--- config.mk ---
export PLATFORM = asap7
export DESIGN_NAME = fpu_share_arbiter
export DESIGN_NICKNAME = d
export VERILOG_FILES = /design/src/rtl/fpu_share_pkg.sv /design/src/rtl/fpu_share_rr_sel.sv /design/src/rtl/fpu_share_arbiter.sv
export SDC_FILE = /design/constraint.sdc
export NUM_CORES = 1
export LEC_CHECK = 0
export BUFFER_PORTS_ARGS = -buffer_cell BUFx4_ASAP7_75t_R
export CAP_MARGIN = 20
export CORE_AREA = 1 1 24.5 24.7
export CORNER = TC
export DETAILED_ROUTE_END_ITERATION = 12
export DIE_AREA = 0 0 25.5 25.7
export HOLD_SLACK_MARGIN = 3.0
export PLACE_DENSITY = 0.61
export SYNTH_ARGS = -nofsm -noshare
export SYNTH_HDL_FRONTEND = slang
export SYNTH_HIERARCHICAL = 1
export SYNTH_MINIMUM_KEEP_SIZE = 0
export SYNTH_SLANG_ARGS = --single-unit
--- constraint.sdc ---
# times in ps, capacitances in fF
create_clock -name clk -period 670 [get_ports clk]
set_clock_uncertainty 10 [all_clocks]
set_input_delay 0 -clock clk [delete_from_list [all_inputs] [get_ports clk]]
set_output_delay 0 -clock clk [all_outputs]
set_load 0.5 [all_outputs]
--- src/rtl/fpu_share_pkg.sv ---
// rtl/fpu_share_pkg.sv - shared state encoding and index-width helper for the FPU share arbiter
package fpu_share_pkg;

  typedef enum logic [0:0] {
    IDLE   = 1'b0,
    LOCKED = 1'b1
  } fpu_share_state_e;

  // ceil(log2(n)); 1 for n<=2 so index vectors never collapse to zero width
  function automatic int clog2(input int n);
    int r;
    r = 1;
    while ((1 << r) < n) r++;
    return r;
  endfunction

endpackage

--- src/rtl/fpu_share_rr_sel.sv ---
// rtl/fpu_share_rr_sel.sv - round-robin pick of the first eligible requester at or after ptr
module fpu_share_rr_sel
  import fpu_share_pkg::*;
#(
  parameter int NB_REQ = 4,
  parameter int IDX_W  = 2
) (
  input  logic [NB_REQ-1:0] eligible,
  input  logic [IDX_W-1:0]  ptr,
  output logic [IDX_W-1:0]  winner,
  output logic              valid
);

  logic [IDX_W-1:0] cand;

  // Scan from the far end back toward ptr so the closest candidate wins last
  always_comb begin
    winner = '0;
    cand   = '0;
    valid  = |eligible;
    for (int i = NB_REQ - 1; i >= 0; i--) begin
      cand = ptr + IDX_W'(i);
      if (eligible[cand]) winner = cand;
    end
  end

endmodule

--- src/rtl/fpu_share_arbiter.sv ---
// rtl/fpu_share_arbiter.sv - shares one FPU among NB_REQ requesters with round-robin and lock-on-stall
// Optional conflict counter perf_conflicts_o enabled by FPU_SHARE_PERF_EN.
module fpu_share_arbiter
  import fpu_share_pkg::*;
#(
  parameter int NB_REQ          = 4,
  parameter int ID_WIDTH        = 9,
  parameter int NB_ARGS         = 3,
  parameter int DATA_WIDTH      = 32,
  parameter int OPCODE_WIDTH    = 6,
  parameter int FLAGS_IN_WIDTH  = 15,
  parameter int FLAGS_OUT_WIDTH = 5,
  parameter int MAX_OUTST       = 4
) (
  input  logic                                               clk,
  input  logic                                               rst,
  input  logic [NB_REQ-1:0]                                  req_i,
  output logic [NB_REQ-1:0]                                  gnt_o,
  input  logic [NB_REQ-1:0][ID_WIDTH-1:0]                    ID_i,
  input  logic [NB_REQ-1:0][NB_ARGS-1:0][DATA_WIDTH-1:0]     operands_i,
  input  logic [NB_REQ-1:0][OPCODE_WIDTH-1:0]                op_i,
  input  logic [NB_REQ-1:0][FLAGS_IN_WIDTH-1:0]              flags_i,
  output logic [NB_REQ-1:0]                                  rvalid_o,
  output logic [DATA_WIDTH-1:0]                              rdata_o,
  output logic [FLAGS_OUT_WIDTH-1:0]                         rflags_o,
  output logic [ID_WIDTH-1:0]                                rID_o,
  output logic                                               fpu_req_o,
  input  logic                                               fpu_gnt_i,
  output logic [ID_WIDTH+clog2(NB_REQ)-1:0]                  fpu_ID_o,
  output logic [NB_ARGS-1:0][DATA_WIDTH-1:0]                 fpu_operands_o,
  output logic [OPCODE_WIDTH-1:0]                            fpu_op_o,
  output logic [FLAGS_IN_WIDTH-1:0]                          fpu_flags_o,
  input  logic                                               fpu_rvalid_i,
  input  logic [DATA_WIDTH-1:0]                              fpu_rdata_i,
  input  logic [FLAGS_OUT_WIDTH-1:0]                         fpu_rflags_i,
`ifdef FPU_SHARE_PERF_EN
  input  logic [ID_WIDTH+clog2(NB_REQ)-1:0]                  fpu_rID_i,
  output logic [31:0]                                        perf_conflicts_o
`else
  input  logic [ID_WIDTH+clog2(NB_REQ)-1:0]                  fpu_rID_i
`endif
);

  localparam int IDX_W = clog2(NB_REQ);
  localparam int OW    = clog2(MAX_OUTST + 1);
  localparam logic [0:0]    ST_IDLE   = IDLE;
  localparam logic [0:0]    ST_LOCKED = LOCKED;
  localparam logic [OW-1:0] MAX_CNT   = OW'(MAX_OUTST);

  logic [0:0]        state;
  logic [IDX_W-1:0]  rr_ptr;
  logic [IDX_W-1:0]  lock_idx;
  logic [IDX_W-1:0]  rr_win;
  logic [IDX_W-1:0]  sel;
  logic [IDX_W-1:0]  rsp_idx;
  logic              rr_valid;
  logic              grant;
  logic              rsp_ok;
  logic [NB_REQ-1:0] eligible;
  logic [NB_REQ-1:0] dec_vec;
  logic [OW-1:0]     outst [NB_REQ];

  always_comb begin
    eligible = '0;
    for (int k = 0; k < NB_REQ; k++) begin
      eligible[k] = req_i[k] && (outst[k] < MAX_CNT);
    end
  end

  fpu_share_rr_sel #(
    .NB_REQ (NB_REQ),
    .IDX_W  (IDX_W)
  ) u_rr_sel (
    .eligible (eligible),
    .ptr      (rr_ptr),
    .winner   (rr_win),
    .valid    (rr_valid)
  );

  // A stalled winner stays selected until the FPU takes it, whatever the other requesters do
  assign sel       = (state == ST_LOCKED) ? lock_idx : rr_win;
  assign fpu_req_o = (state == ST_LOCKED) || rr_valid;
  assign grant     = fpu_req_o && fpu_gnt_i;
  assign gnt_o     = grant ? (NB_REQ'(1) << sel) : '0;

  assign fpu_ID_o       = {sel, ID_i[sel]};
  assign fpu_operands_o = operands_i[sel];
  assign fpu_op_o       = op_i[sel];
  assign fpu_flags_o    = flags_i[sel];

  // Results for a requester with nothing in flight are stale (e.g. issued before reset)
  assign rsp_idx = fpu_rID_i[ID_WIDTH +: IDX_W];
  assign rsp_ok  = fpu_rvalid_i && (outst[rsp_idx] != '0);
  assign dec_vec = rsp_ok ? (NB_REQ'(1) << rsp_idx) : '0;

  always_ff @(posedge clk) begin
    if (rst) begin
      state    <= ST_IDLE;
      lock_idx <= '0;
      rr_ptr   <= '0;
    end else begin
      if (grant) rr_ptr <= sel + IDX_W'(1);
      case (state)
        ST_IDLE: begin
          if (rr_valid && !fpu_gnt_i) begin
            state    <= ST_LOCKED;
            lock_idx <= rr_win;
          end
        end
        ST_LOCKED: begin
          if (fpu_gnt_i) state <= ST_IDLE;
        end
        default: state <= ST_IDLE;
      endcase
    end
  end

  always_ff @(posedge clk) begin
    for (int k = 0; k < NB_REQ; k++) begin
      if (rst) begin
        outst[k] <= '0;
      end else if (gnt_o[k] && !dec_vec[k]) begin
        outst[k] <= outst[k] + OW'(1);
      end else if (!gnt_o[k] && dec_vec[k]) begin
        outst[k] <= outst[k] - OW'(1);
      end
    end
  end

  always_ff @(posedge clk) begin
    if (rst) begin
      rvalid_o <= '0;
      rdata_o  <= '0;
      rflags_o <= '0;
      rID_o    <= '0;
    end else begin
      rvalid_o <= dec_vec;
      if (rsp_ok) begin
        rdata_o  <= fpu_rdata_i;
        rflags_o <= fpu_rflags_i;
        rID_o    <= fpu_rID_i[ID_WIDTH-1:0];
      end
    end
  end

`ifdef FPU_SHARE_PERF_EN
  logic conflict;

  assign conflict = ((state == ST_IDLE) && ((eligible & (eligible - NB_REQ'(1))) != '0)) ||
                    ((state == ST_LOCKED) && !fpu_gnt_i);

  always_ff @(posedge clk) begin
    if (rst) begin
      perf_conflicts_o <= '0;
    end else if (conflict && (perf_conflicts_o != '1)) begin
      perf_conflicts_o <= perf_conflicts_o + 32'd1;
    end
  end
`endif

endmodule

==> impl_metrics.py, run 1 <==
metrics = {
    "timing": {
        "worst_pin_slew_ps": 259,
        "setup_violations": 0,
        "maxSlewViolCount": 0,
        "timing.final.crit_share_pct": 87.3,
        "rsz0062_at_grt": "false",
        "fmax_mhz": 1710,
        "min_period_ps": 585,
        "hold_violations": 0,
        "maxSlewHeadroom_pct": 19.0,
        "fin_tns_setup_ps": 0,
    },
    "synth": {
        "synthXorXnorAreaFrac_pct": 2.35,
        "synth_seq_cells": 67,
        "syn_avg_cell_area_um2": 0.107,
        "yosys.area_share.simple_pct": 23.8,
        "synth_area_um2": 121,
        "synth_cells": 1125,
        "yosysSeqAreaShare_pct": 16.2,
        "synth_compound_area_share_pct": 45.4,
        "yosysUniqueCellTypes": 33,
        "synth_comb_area_leader": "compound AO/OA/AOI/OAI gates",
        "synth_warnings": 33,
        "syn_nets": 1685,
        "synth_adder_area_share_pct": 0,
    },
    "worst_setup_path": {
        "cpMostUsedCell": "OA21x2",
        "critPathSlowestCell": "NAND2x2",
        "worstSetupStartpointType": "register",
        "end_kind": "primary output",
        "critPathMaxFanout": 48,
        "cp.required_ps": 660,
        "worst_path_largest_cell_delay_ps": 93,
        "path_cells": "AND2x2 -> INVx1 -> OA21x2 -> OA22x2 -> OR2x2 -> NAND2x2 -> BUFx3 -> AO221x1 -> OA21x2 -> BUFx4",
        "cp.arrival_ps": 575,
        "critPathKind": "reg2out",
    },
    "routing": {
        "via_per_inst": 7.90,
        "drtIter0Drc": 762,
        "m4_length_um": 1290,
        "wl_m2_um": 2020,
        "dr.pass1.iters": 5,
        "dr_wl_m3_um": 2710,
        "avgRoutedWirePerCell_um": 3.41,
        "drc": 0,
        "wl_um": 6920,
        "postRouteAntennaNets": 0,
        "route.vias.total": 16024,
    },
    "run": {
        "max-cap-violations": 0,
    },
    "layout": {
        "nets": 2409,
        "drive_gt1_share_pct": 59.3,
        "syn2layout_area_growth_pct": 68.1,
        "n_antenna_cell": 0,
        "final_cell_mix": "BUFx4, AND3x1, AO21x1, OA21x2, AO221x1",
        "final_common_cell": "BUFx4",
        "nFillCells": 2732,
        "seq_area_um2": 19.5,
        "final_core_util_pct": 36.8,
        "design_area_um2": 203,
        "multi_input_area_um2": 86.3,
    },
    "clock_tree": {
        "htreeDepth": 3,
        "clock_latency_ps": 54,
        "numCtsBuffers": 9,
        "postCtsResizedCells": 0,
        "path_clk_slew_ps": 18,
        "cts-root-buf": "BUFx8",
        "cts_tree": "built",
        "clkSinkCount": 67,
        "clk_path_buf_depth": 2,
    },
    "power": {
        "leakagePower_nw": 195,
        "pwr-share-seq_pct": 17.1,
        "p_sw_mw": 0.289,
        "swShare_pct": 32.9,
        "p_clk_share_pct": 14.1,
        "p_total_mw": 0.878,
        "p_per_area_nw_per_um2": 4330,
        "worst_ir_drop_vdd_mv": 1.30,
        "internal_power_mw": 0.588,
        "p_comb_share_pct": 68.9,
    },
    "worst_hold_path": {
        "hp-class": "in2reg",
    },
    "floorplanning": {
        "ioPinCount": 743,
        "rows": 87,
        "die_h_um": 25.7,
        "core_area_um2": 551,
        "initial_utilization_pct": 21.9,
        "die_w_um": 25.5,
        "die-area_um2": 655,
    },
    "placement": {
        "hpwl_um": 5490,
        "port_buffers": 742,
        "gp_congestion": 0.663,
        "dpl_cell_area_um2": 192,
    },
    "global_route": {
        "grt_pass1_vias": 14447,
        "grtUsageTotal_pct": 11.9,
        "grt_max_degree": 138,
        "grt_pass1_wl_um": 9460,
        "grt-ovfl-total": 0,
    },
    "run_status": {
        "outcome": "finished clean",
    },
}
## sequential cells by signal (all words and copies together) (netlist names)
| name | cells |
|---|---|
| rr_ptr | 2 |
| rID_o | 9 |
| outst | 12 |
| lock_idx | 2 |
| state | 1 |
| rdata_o | 32 |
| rvalid_o | 4 |
| rflags_o | 5 |
## stage by stage
stage,hold WS (ps),instances,worst slack [ps]
4_1_cts,4.55,2027,92.2
3_5_place_dp,25.4,1910,142
5_1_grt,4.68,2028,60.6
3_3_place_gp,25.1,1910,139
6_report,5.03,2028,85.0
2_1_floorplan,-1.26,1125,295
## timing repair
item / in CTS / in global routing
setup buffers: 0 / 0
hold buffers: 101 / 0
endpoints found under the hold margin: 51 / 0
## synthesized netlist by cell type
master    number  area share, %
AND2x4         2           0.24
OR2x2          2           0.15
AND5x1         3           0.29
INVx3          1          0.060
OA211x2       54            5.2
XNOR2x2        9            1.2
AOI21x1        1          0.097
AO21x1       176             13
AO22x1         4           0.44
OR4x1          2           0.17
BUFx6f         4           0.48
NAND2x1       16            1.2
BUFx4f         1          0.097
OA22x2         1           0.12
INVx2          3           0.15
XNOR2x1        7            1.0
XOR2x2         1           0.13
DFFHQNx1      67             16
AND4x1         3           0.25
BUFx2        138            8.3
AND2x2        15            1.1
INVx1         69            2.5
NAND2x2        1           0.12
OA21x2       130             11
NOR2x2         1           0.12
AO32x1         4           0.39
NOR2x1         4           0.29
NAND3x1        4           0.53
AO221x1      127             15
AND3x1       264             19
OR3x1          2           0.15
NOR3x1         1           0.13
BUFx3          8           0.58
## path summary, 6_finish.rpt
path	startpoint	end	slack, ps	cells after the start
worst max-delay path	outst[0][2]	fpu_operands_o[87]	85	10
worst max register to register	outst[0][2]	outst[1][2]	150	11
worst min-delay path	fpu_rID_i[10]	rvalid_o[3]	5	4
worst min register to register	outst[0][2]	outst[0][2]	64	2
## routing by layer
metal,track usage (%),vias up,share of wire [%]
M4,7.26,522,19
M3,20.1,1881,39
M6,0,2,0
M7,0,-,0.043
M5,8.87,6,13
M1,-,5700,-
M2,23.2,7913,29
## cell families after synthesis
group / after synthesis
AOI/OAI and AO/OA: 497
and+or+nand+nor: 320
buffers and inverters: 224
DFF: 67
xor gates and xnor gates: 17
## power groups by stage
stage / clock, mW / combinational, mW / sequential, mW
CTS: 0.125 / 0.601 / 0.150
global route: 0.128 / 0.627 / 0.151
detailed placement: 0 / 0.590 / 0.154
floorplan: 0 / 0.350 / 0.153
finish: 0.123 / 0.604 / 0.150
global placement: 0 / 0.589 / 0.154
## critical path: cells and delay by family (launching register included)
| family | cells | cell delay (ps) |
|---|---|---|
| and+or+nand+nor | 3 | 187 |
| AOI/OAI and AO/OA | 4 | 122 |
| buffers and inverters | 3 | 111 |
| DFF | 1 | 63 |
## layout make-up
cell class | count | area share [%]
multi-input combinational | 834 | 42.6
inverter | 73 | 1.61
clock buffer | 11 | 1.09
timing repair buffer | 864 | 42.2
clock inverter | 5 | 0.338
tap | 174 | 2.50
sequential | 67 | 9.64
Note: power is estimated with default switching activity, not from simulation.
==> run 2, diff against run 1 <==
Settings changed: CORE_AREA 1 1 24.5 24.7 to 1 1 24.2 24.4, DIE_AREA 0 0 25.5 25.7 to 0 0 25.2 25.4, PLACE_DENSITY 0.61 to 0.62.
==> impl_metrics.py, run 2 (synthesis gave the netlist of run 1 again) <==
metrics = {
    "layout": {
        "syn2layout_area_growth_pct": 68.5,
        "nFillCells": 2561,
        "instances_no_fill": 2023,
        "nets": 2406,
        "drive_gt1_share_pct": 59.3,
        "largestRegisters": "rdata_o: 32 flops, outst: 12 flops, rID_o: 9 flops",
        "final_cell_mix": "BUFx4, AND3x1, AO21x1, OA21x2, AO221x1",
        "final_common_cell": "BUFx4",
        "design_area_um2": 203,
        "largest_register_ffs": 32,
        "n_antenna_cell": 0,
        "regMostFlops": "rdata_o",
        "multi_input_area_um2": 86.3,
        "seq_area_um2": 19.5,
    },
    "routing": {
        "postRouteAntennaNets": 0,
        "dr_wl_m3_um": 2710,
        "wl_m2_um": 1870,
        "drtIter0Drc": 637,
        "dr.pass1.iters": 5,
        "m4_length_um": 1270,
        "via_per_inst": 7.90,
        "top_layer": "M5",
        "wl_um": 6700,
        "drc": 0,
        "route.vias.total": 15989,
        "avgRoutedWirePerCell_um": 3.31,
    },
    "worst_setup_path": {
        "cp.arrival_ps": 583,
        "worstSetupStartpointType": "register",
        "cp.required_ps": 660,
        "cpMostUsedCell": "OA21x2",
        "r2r-start": "outst[0][2]",
        "path_buf_inv": 4,
        "worst_path_largest_cell_delay_ps": 70,
        "critPathSlowestCell": "BUFx24",
        "end_kind": "primary output",
        "critPathKind": "reg2out",
        "critPathMaxFanout": 106,
        "worstSetupStartpoint": "outst[0][2]",
        "path_cells": "AND2x2 -> INVx1 -> OA21x2 -> OA22x2 -> OR2x2 -> BUFx10 -> BUFx24 -> AND3x1 -> AO221x1 -> OA21x2 -> BUFx4",
        "cp_top_family": "buffers and inverters",
    },
    "timing": {
        "rsz0062_at_grt": "false",
        "fmax_mhz": 1690,
        "setup_violations": 0,
        "maxSlewViolCount": 31,
        "setup_slack_ps": 77.4,
        "min_period_ps": 593,
        "fin_hold_ws_ps": 8.39,
        "timing.final.crit_share_pct": 88.4,
        "hold_violations": 0,
        "worst_pin_slew_ps": 336,
        "fin_tns_setup_ps": 0,
        "maxSlewHeadroom_pct": -4.85,
    },
    "power": {
        "p_per_area_nw_per_um2": 4450,
        "worst_ir_drop_vdd_mv": 1.62,
        "leakagePower_nw": 196,
    },
    "clock_tree": {
        "clk_path_buf_depth": 2,
        "htreeDepth": 3,
        "path_clk_slew_ps": 16,
        "clkSinkCount": 67,
        "cts-root-buf": "BUFx8",
        "cts_tree": "built",
        "clock_latency_ps": 54,
        "numCtsBuffers": 9,
    },
    "floorplanning": {
        "die-area_um2": 640,
        "rows": 86,
        "die_h_um": 25.4,
        "ioPinCount": 743,
        "initial_utilization_pct": 22.4,
        "core_area_um2": 538,
        "die_w_um": 25.2,
    },
    "placement": {
        "dpl_cell_area_um2": 192,
        "gp_congestion": 0.683,
        "pre_cts_slack_ps": 191,
        "port_buffers": 742,
        "hpwl_um": 5270,
        "dp.cells": 1904,
    },
    "run": {
        "max-cap-violations": 0,
    },
    "worst_hold_path": {
        "min_from": "fpu_rID_i[10]",
        "hp-class": "in2reg",
    },
    "global_route": {
        "grt_pass1_wl_um": 9300,
        "grt_max_degree": 210,
        "grtUsageTotal_pct": 11.8,
        "grt-ovfl-total": 0,
        "grt_pass1_vias": 14456,
    },
    "run_status": {
        "violations": "max-slew violations",
        "outcome": "complete, but fails checks",
    },
}
## run 2: changes by cell type in the layout (fill, tap and decap cells not counted), sizes merged
cell	previous run	this run
INV	77	74
BUF	875	876
CKINVDC	1	0
## run 2: final timing paths
path,to,slack [ps],depth (start not counted)
hold / removal,rvalid_o[2],8,4
setup / recovery,fpu_operands_o[53],77,11
hold reg to reg,outst[1][2],66,2
setup reg to reg,outst[3][2],218,11
## run 2: report_power, final
| group | internal [mW] | leakage (nW) | switching [mW] | total, mW |
|---|---|---|---|---|
| registers | 0.143 | 14.9 | 0.00707 | 0.150 |
| logic | 0.377 | 176 | 0.227 | 0.604 |
| clock network | 0.101 | 4.96 | 0.0497 | 0.151 |
| total | 0.622 | 196 | 0.283 | 0.905 |
## run 2: what timing repair did
action,4_1_cts,5_1_grt
hold buffers,101,0
gates resized for setup,0,0
setup buffers,0,0
endpoints found under the hold margin,51,0
## run 2: layout make-up
cell class | count | area share (%)
Clock inverter | 1 | 0.0574
Clock buffer | 15 | 1.61
Inverter | 73 | 1.61
Timing Repair Buffer | 861 | 42.2
Multi-Input combinational cell | 834 | 42.5
Sequential cell | 67 | 9.61
Tap cell | 172 | 2.47
## run 2: worst reg2reg max path: stages (launching register included)
cell and delay, ps:
DFFHQNx1 64, AND2x2 31, INVx1 14, OR3x1 27
OA211x2 36, OR2x2 55, NAND2x1 58, INVx1 40
AND5x1 36, AO32x1 33, XNOR2x1 16, AND2x4 22
## run 2: metal layers
layer,vias up,track usage (%)
M1,5692,-
M5,0,8.66
M7,-,0
M4,505,8.22
M2,7872,21.9
M3,1920,20.4
M6,0,0
## run 2: metrics by stage
step           util (%)  total power [mW]
5_1_grt            37.8             0.931
2_1_floorplan         -             0.503
6_report           37.8             0.905
3_3_place_gp       35.6             0.740
4_1_cts            37.6             0.899
3_5_place_dp       35.6             0.741
==> run 3, diff against run 2 <==
Settings changed: CELL_PAD_IN_SITES_DETAIL_PLACEMENT set to 1, CELL_PAD_IN_SITES_GLOBAL_PLACEMENT set to 1, CORE_AREA 1 1 24.2 24.4 to 1 1 24.7 24.9, DIE_AREA 0 0 25.2 25.4 to 0 0 25.7 25.9, PLACE_DENSITY 0.62 to 0.65, REMOVE_ABC_BUFFERS set to 1.
==> impl_metrics.py, run 3 (synthesis gave the netlist of run 1 again) <==
metrics = {
    "run_status": {
        "outcome": "complete, but fails checks",
        "violations": "max-slew violations",
    },
    "layout": {
        "regMostFlops": "rdata_o",
        "design_area_um2": 203,
        "instances_no_fill": 2025,
        "drive_gt1_share_pct": 59.2,
        "final_cell_mix": "BUFx4, AND3x1, AO21x1, OA21x2, AO221x1",
        "nets": 2404,
        "nFillCells": 3565,
        "final_common_cell": "BUFx4",
        "syn2layout_area_growth_pct": 68.3,
        "largest_register_ffs": 32,
        "n_antenna_cell": 0,
        "largestRegisters": "rdata_o: 32 flops, outst: 12 flops, rID_o: 9 flops",
    },
    "power": {
        "p_sw_mw": 0.286,
        "pwr-share-seq_pct": 17.0,
        "p_total_mw": 0.883,
        "worst_ir_drop_vdd_mv": 1.19,
        "p_per_area_nw_per_um2": 4350,
        "swShare_pct": 32.4,
        "p_clk_share_pct": 13.6,
        "leakagePower_nw": 196,
        "p_comb_share_pct": 69.4,
        "internal_power_mw": 0.596,
    },
    "routing": {
        "wl_m2_um": 2270,
        "dr_wl_m3_um": 2780,
        "route.vias.total": 15600,
        "postRouteAntennaNets": 0,
        "drtIter0Drc": 616,
        "wl_um": 7620,
        "dr.pass1.iters": 5,
        "avgRoutedWirePerCell_um": 3.76,
        "drc": 0,
        "via_per_inst": 7.70,
        "m4_length_um": 1540,
    },
    "timing": {
        "fmax_mhz": 1500,
        "fin_hold_ws_ps": 7.36,
        "hold_violations": 0,
        "rsz0062_at_grt": "false",
        "maxSlewViolCount": 163,
        "worst_pin_slew_ps": 437,
        "timing.final.crit_share_pct": 99.5,
        "min_period_ps": 666,
        "setup_violations": 0,
        "maxSlewHeadroom_pct": -36.4,
        "fin_tns_setup_ps": 0,
    },
    "floorplanning": {
        "core_area_um2": 562,
        "rows": 88,
        "initial_utilization_pct": 21.5,
        "die_w_um": 25.7,
        "die_h_um": 25.9,
        "die-area_um2": 666,
        "ioPinCount": 743,
    },
    "worst_setup_path": {
        "end_kind": "primary output",
        "cpMostUsedCell": "OA21x2",
        "critPathMaxFanout": 195,
        "cp.required_ps": 660,
        "worst_path_largest_cell_delay_ps": 63,
        "critPathSlowestCell": "DFFHQNx1",
        "worstSetupStartpointType": "register",
        "path_cells": "AND2x2 -> INVx1 -> OA21x2 -> OA22x2 -> OR2x2 -> BUFx10 -> BUFx24 -> AND3x1 -> AO221x1 -> OA21x2 -> BUFx4",
        "cp.arrival_ps": 656,
        "critPathKind": "reg2out",
    },
    "clock_tree": {
        "htreeDepth": 3,
        "postCtsSetupBuffers": 0,
        "postCtsResizedCells": 0,
        "path_clk_slew_ps": 17,
        "cts_tree": "built",
        "clock_latency_ps": 56,
        "numCtsBuffers": 9,
        "clk_path_buf_depth": 2,
        "cts-root-buf": "BUFx8",
        "clkSinkCount": 67,
    },
    "global_route": {
        "grt_pass1_vias": 15180,
        "grt_pass1_wl_um": 10400,
        "grt_max_degree": 231,
        "grt-ovfl-total": 0,
        "grtUsageTotal_pct": 13.2,
    },
    "placement": {
        "port_buffers": 742,
        "hpwl_um": 5990,
        "dp.cells": 1905,
        "dpl_cell_area_um2": 192,
        "gp_congestion": 0.611,
    },
    "run": {
        "max-cap-violations": 0,
    },
    "worst_hold_path": {
        "hp-class": "in2reg",
    },
}
-- run 3: changes by cell type in the layout (fill, tap and decap cells not counted) --
cell	change
BUFx10	-1
BUFx2	+1
BUFx3	-3
BUFx6f	-2
INVx3	+2
INVx5	+2
INVx6	-1
-- run 3: worst paths after layout --
check	to	slack, ps	depth (start not counted)	from
worst max-delay path	fpu_operands_o[30]	4	11	outst[0][2]
worst min-delay path	rvalid_o[3]	7	4	fpu_rID_i[10]
worst max register to register	outst[3][2]	169	12	outst[0][2]
worst min register to register	outst[0][2]	65	2	outst[0][2]
-- run 3: metrics by stage --
| stage | setup slack [ps] | utilization (%) |
|---|---|---|
| final | 3.68 | 36.1 |
| after global routing | 32.2 | 36.1 |
| after CTS | 88.4 | 35.9 |
| after detailed placement | 152 | 34.1 |
| after global placement | 151 | 34.1 |
| after floorplan | -959 | - |
-- run 3: final cells by class --
cell class                      count  area [um^2]  area share [%]
Multi-Input combinational cell    834         86.3            42.5
Timing Repair Buffer              859         86.0            42.4
Sequential cell                    67         19.5            9.63
Tap cell                          176         5.13            2.53
Inverter                           73         3.27            1.61
Clock buffer                       12         2.29            1.13
Clock inverter                      4        0.350           0.172
-- run 3: what timing repair did --
action	4_1_cts	5_1_grt
endpoints found under the setup margin	0	34
hold buffers	101	0
hold endpoints to repair	51	0
-- run 3: power by group through the flow --
stage	combinational, mW	sequential, mW	clock [mW]
6_report	0.613	0.150	0.120
5_1_grt	0.638	0.151	0.125
4_1_cts	0.607	0.150	0.122
3_5_place_dp	0.594	0.154	0
3_3_place_gp	0.593	0.154	0
2_1_floorplan	0.339	0.153	0
-- run 3: routing by layer --
layer	track usage [%]	share of wire (%)
M7	0	0
M6	0	0
M5	10.4	13
M4	12.5	20
M3	20.1	36
M2	23.7	30
-- run 3: worst max-delay path: cells and delay by family (launching register included) --
family	cells	cell delay (ps)
DFF	1	63
AOI/OAI and AO/OA	4	110
buffers and inverters	4	133
and+or+nand+nor	3	145
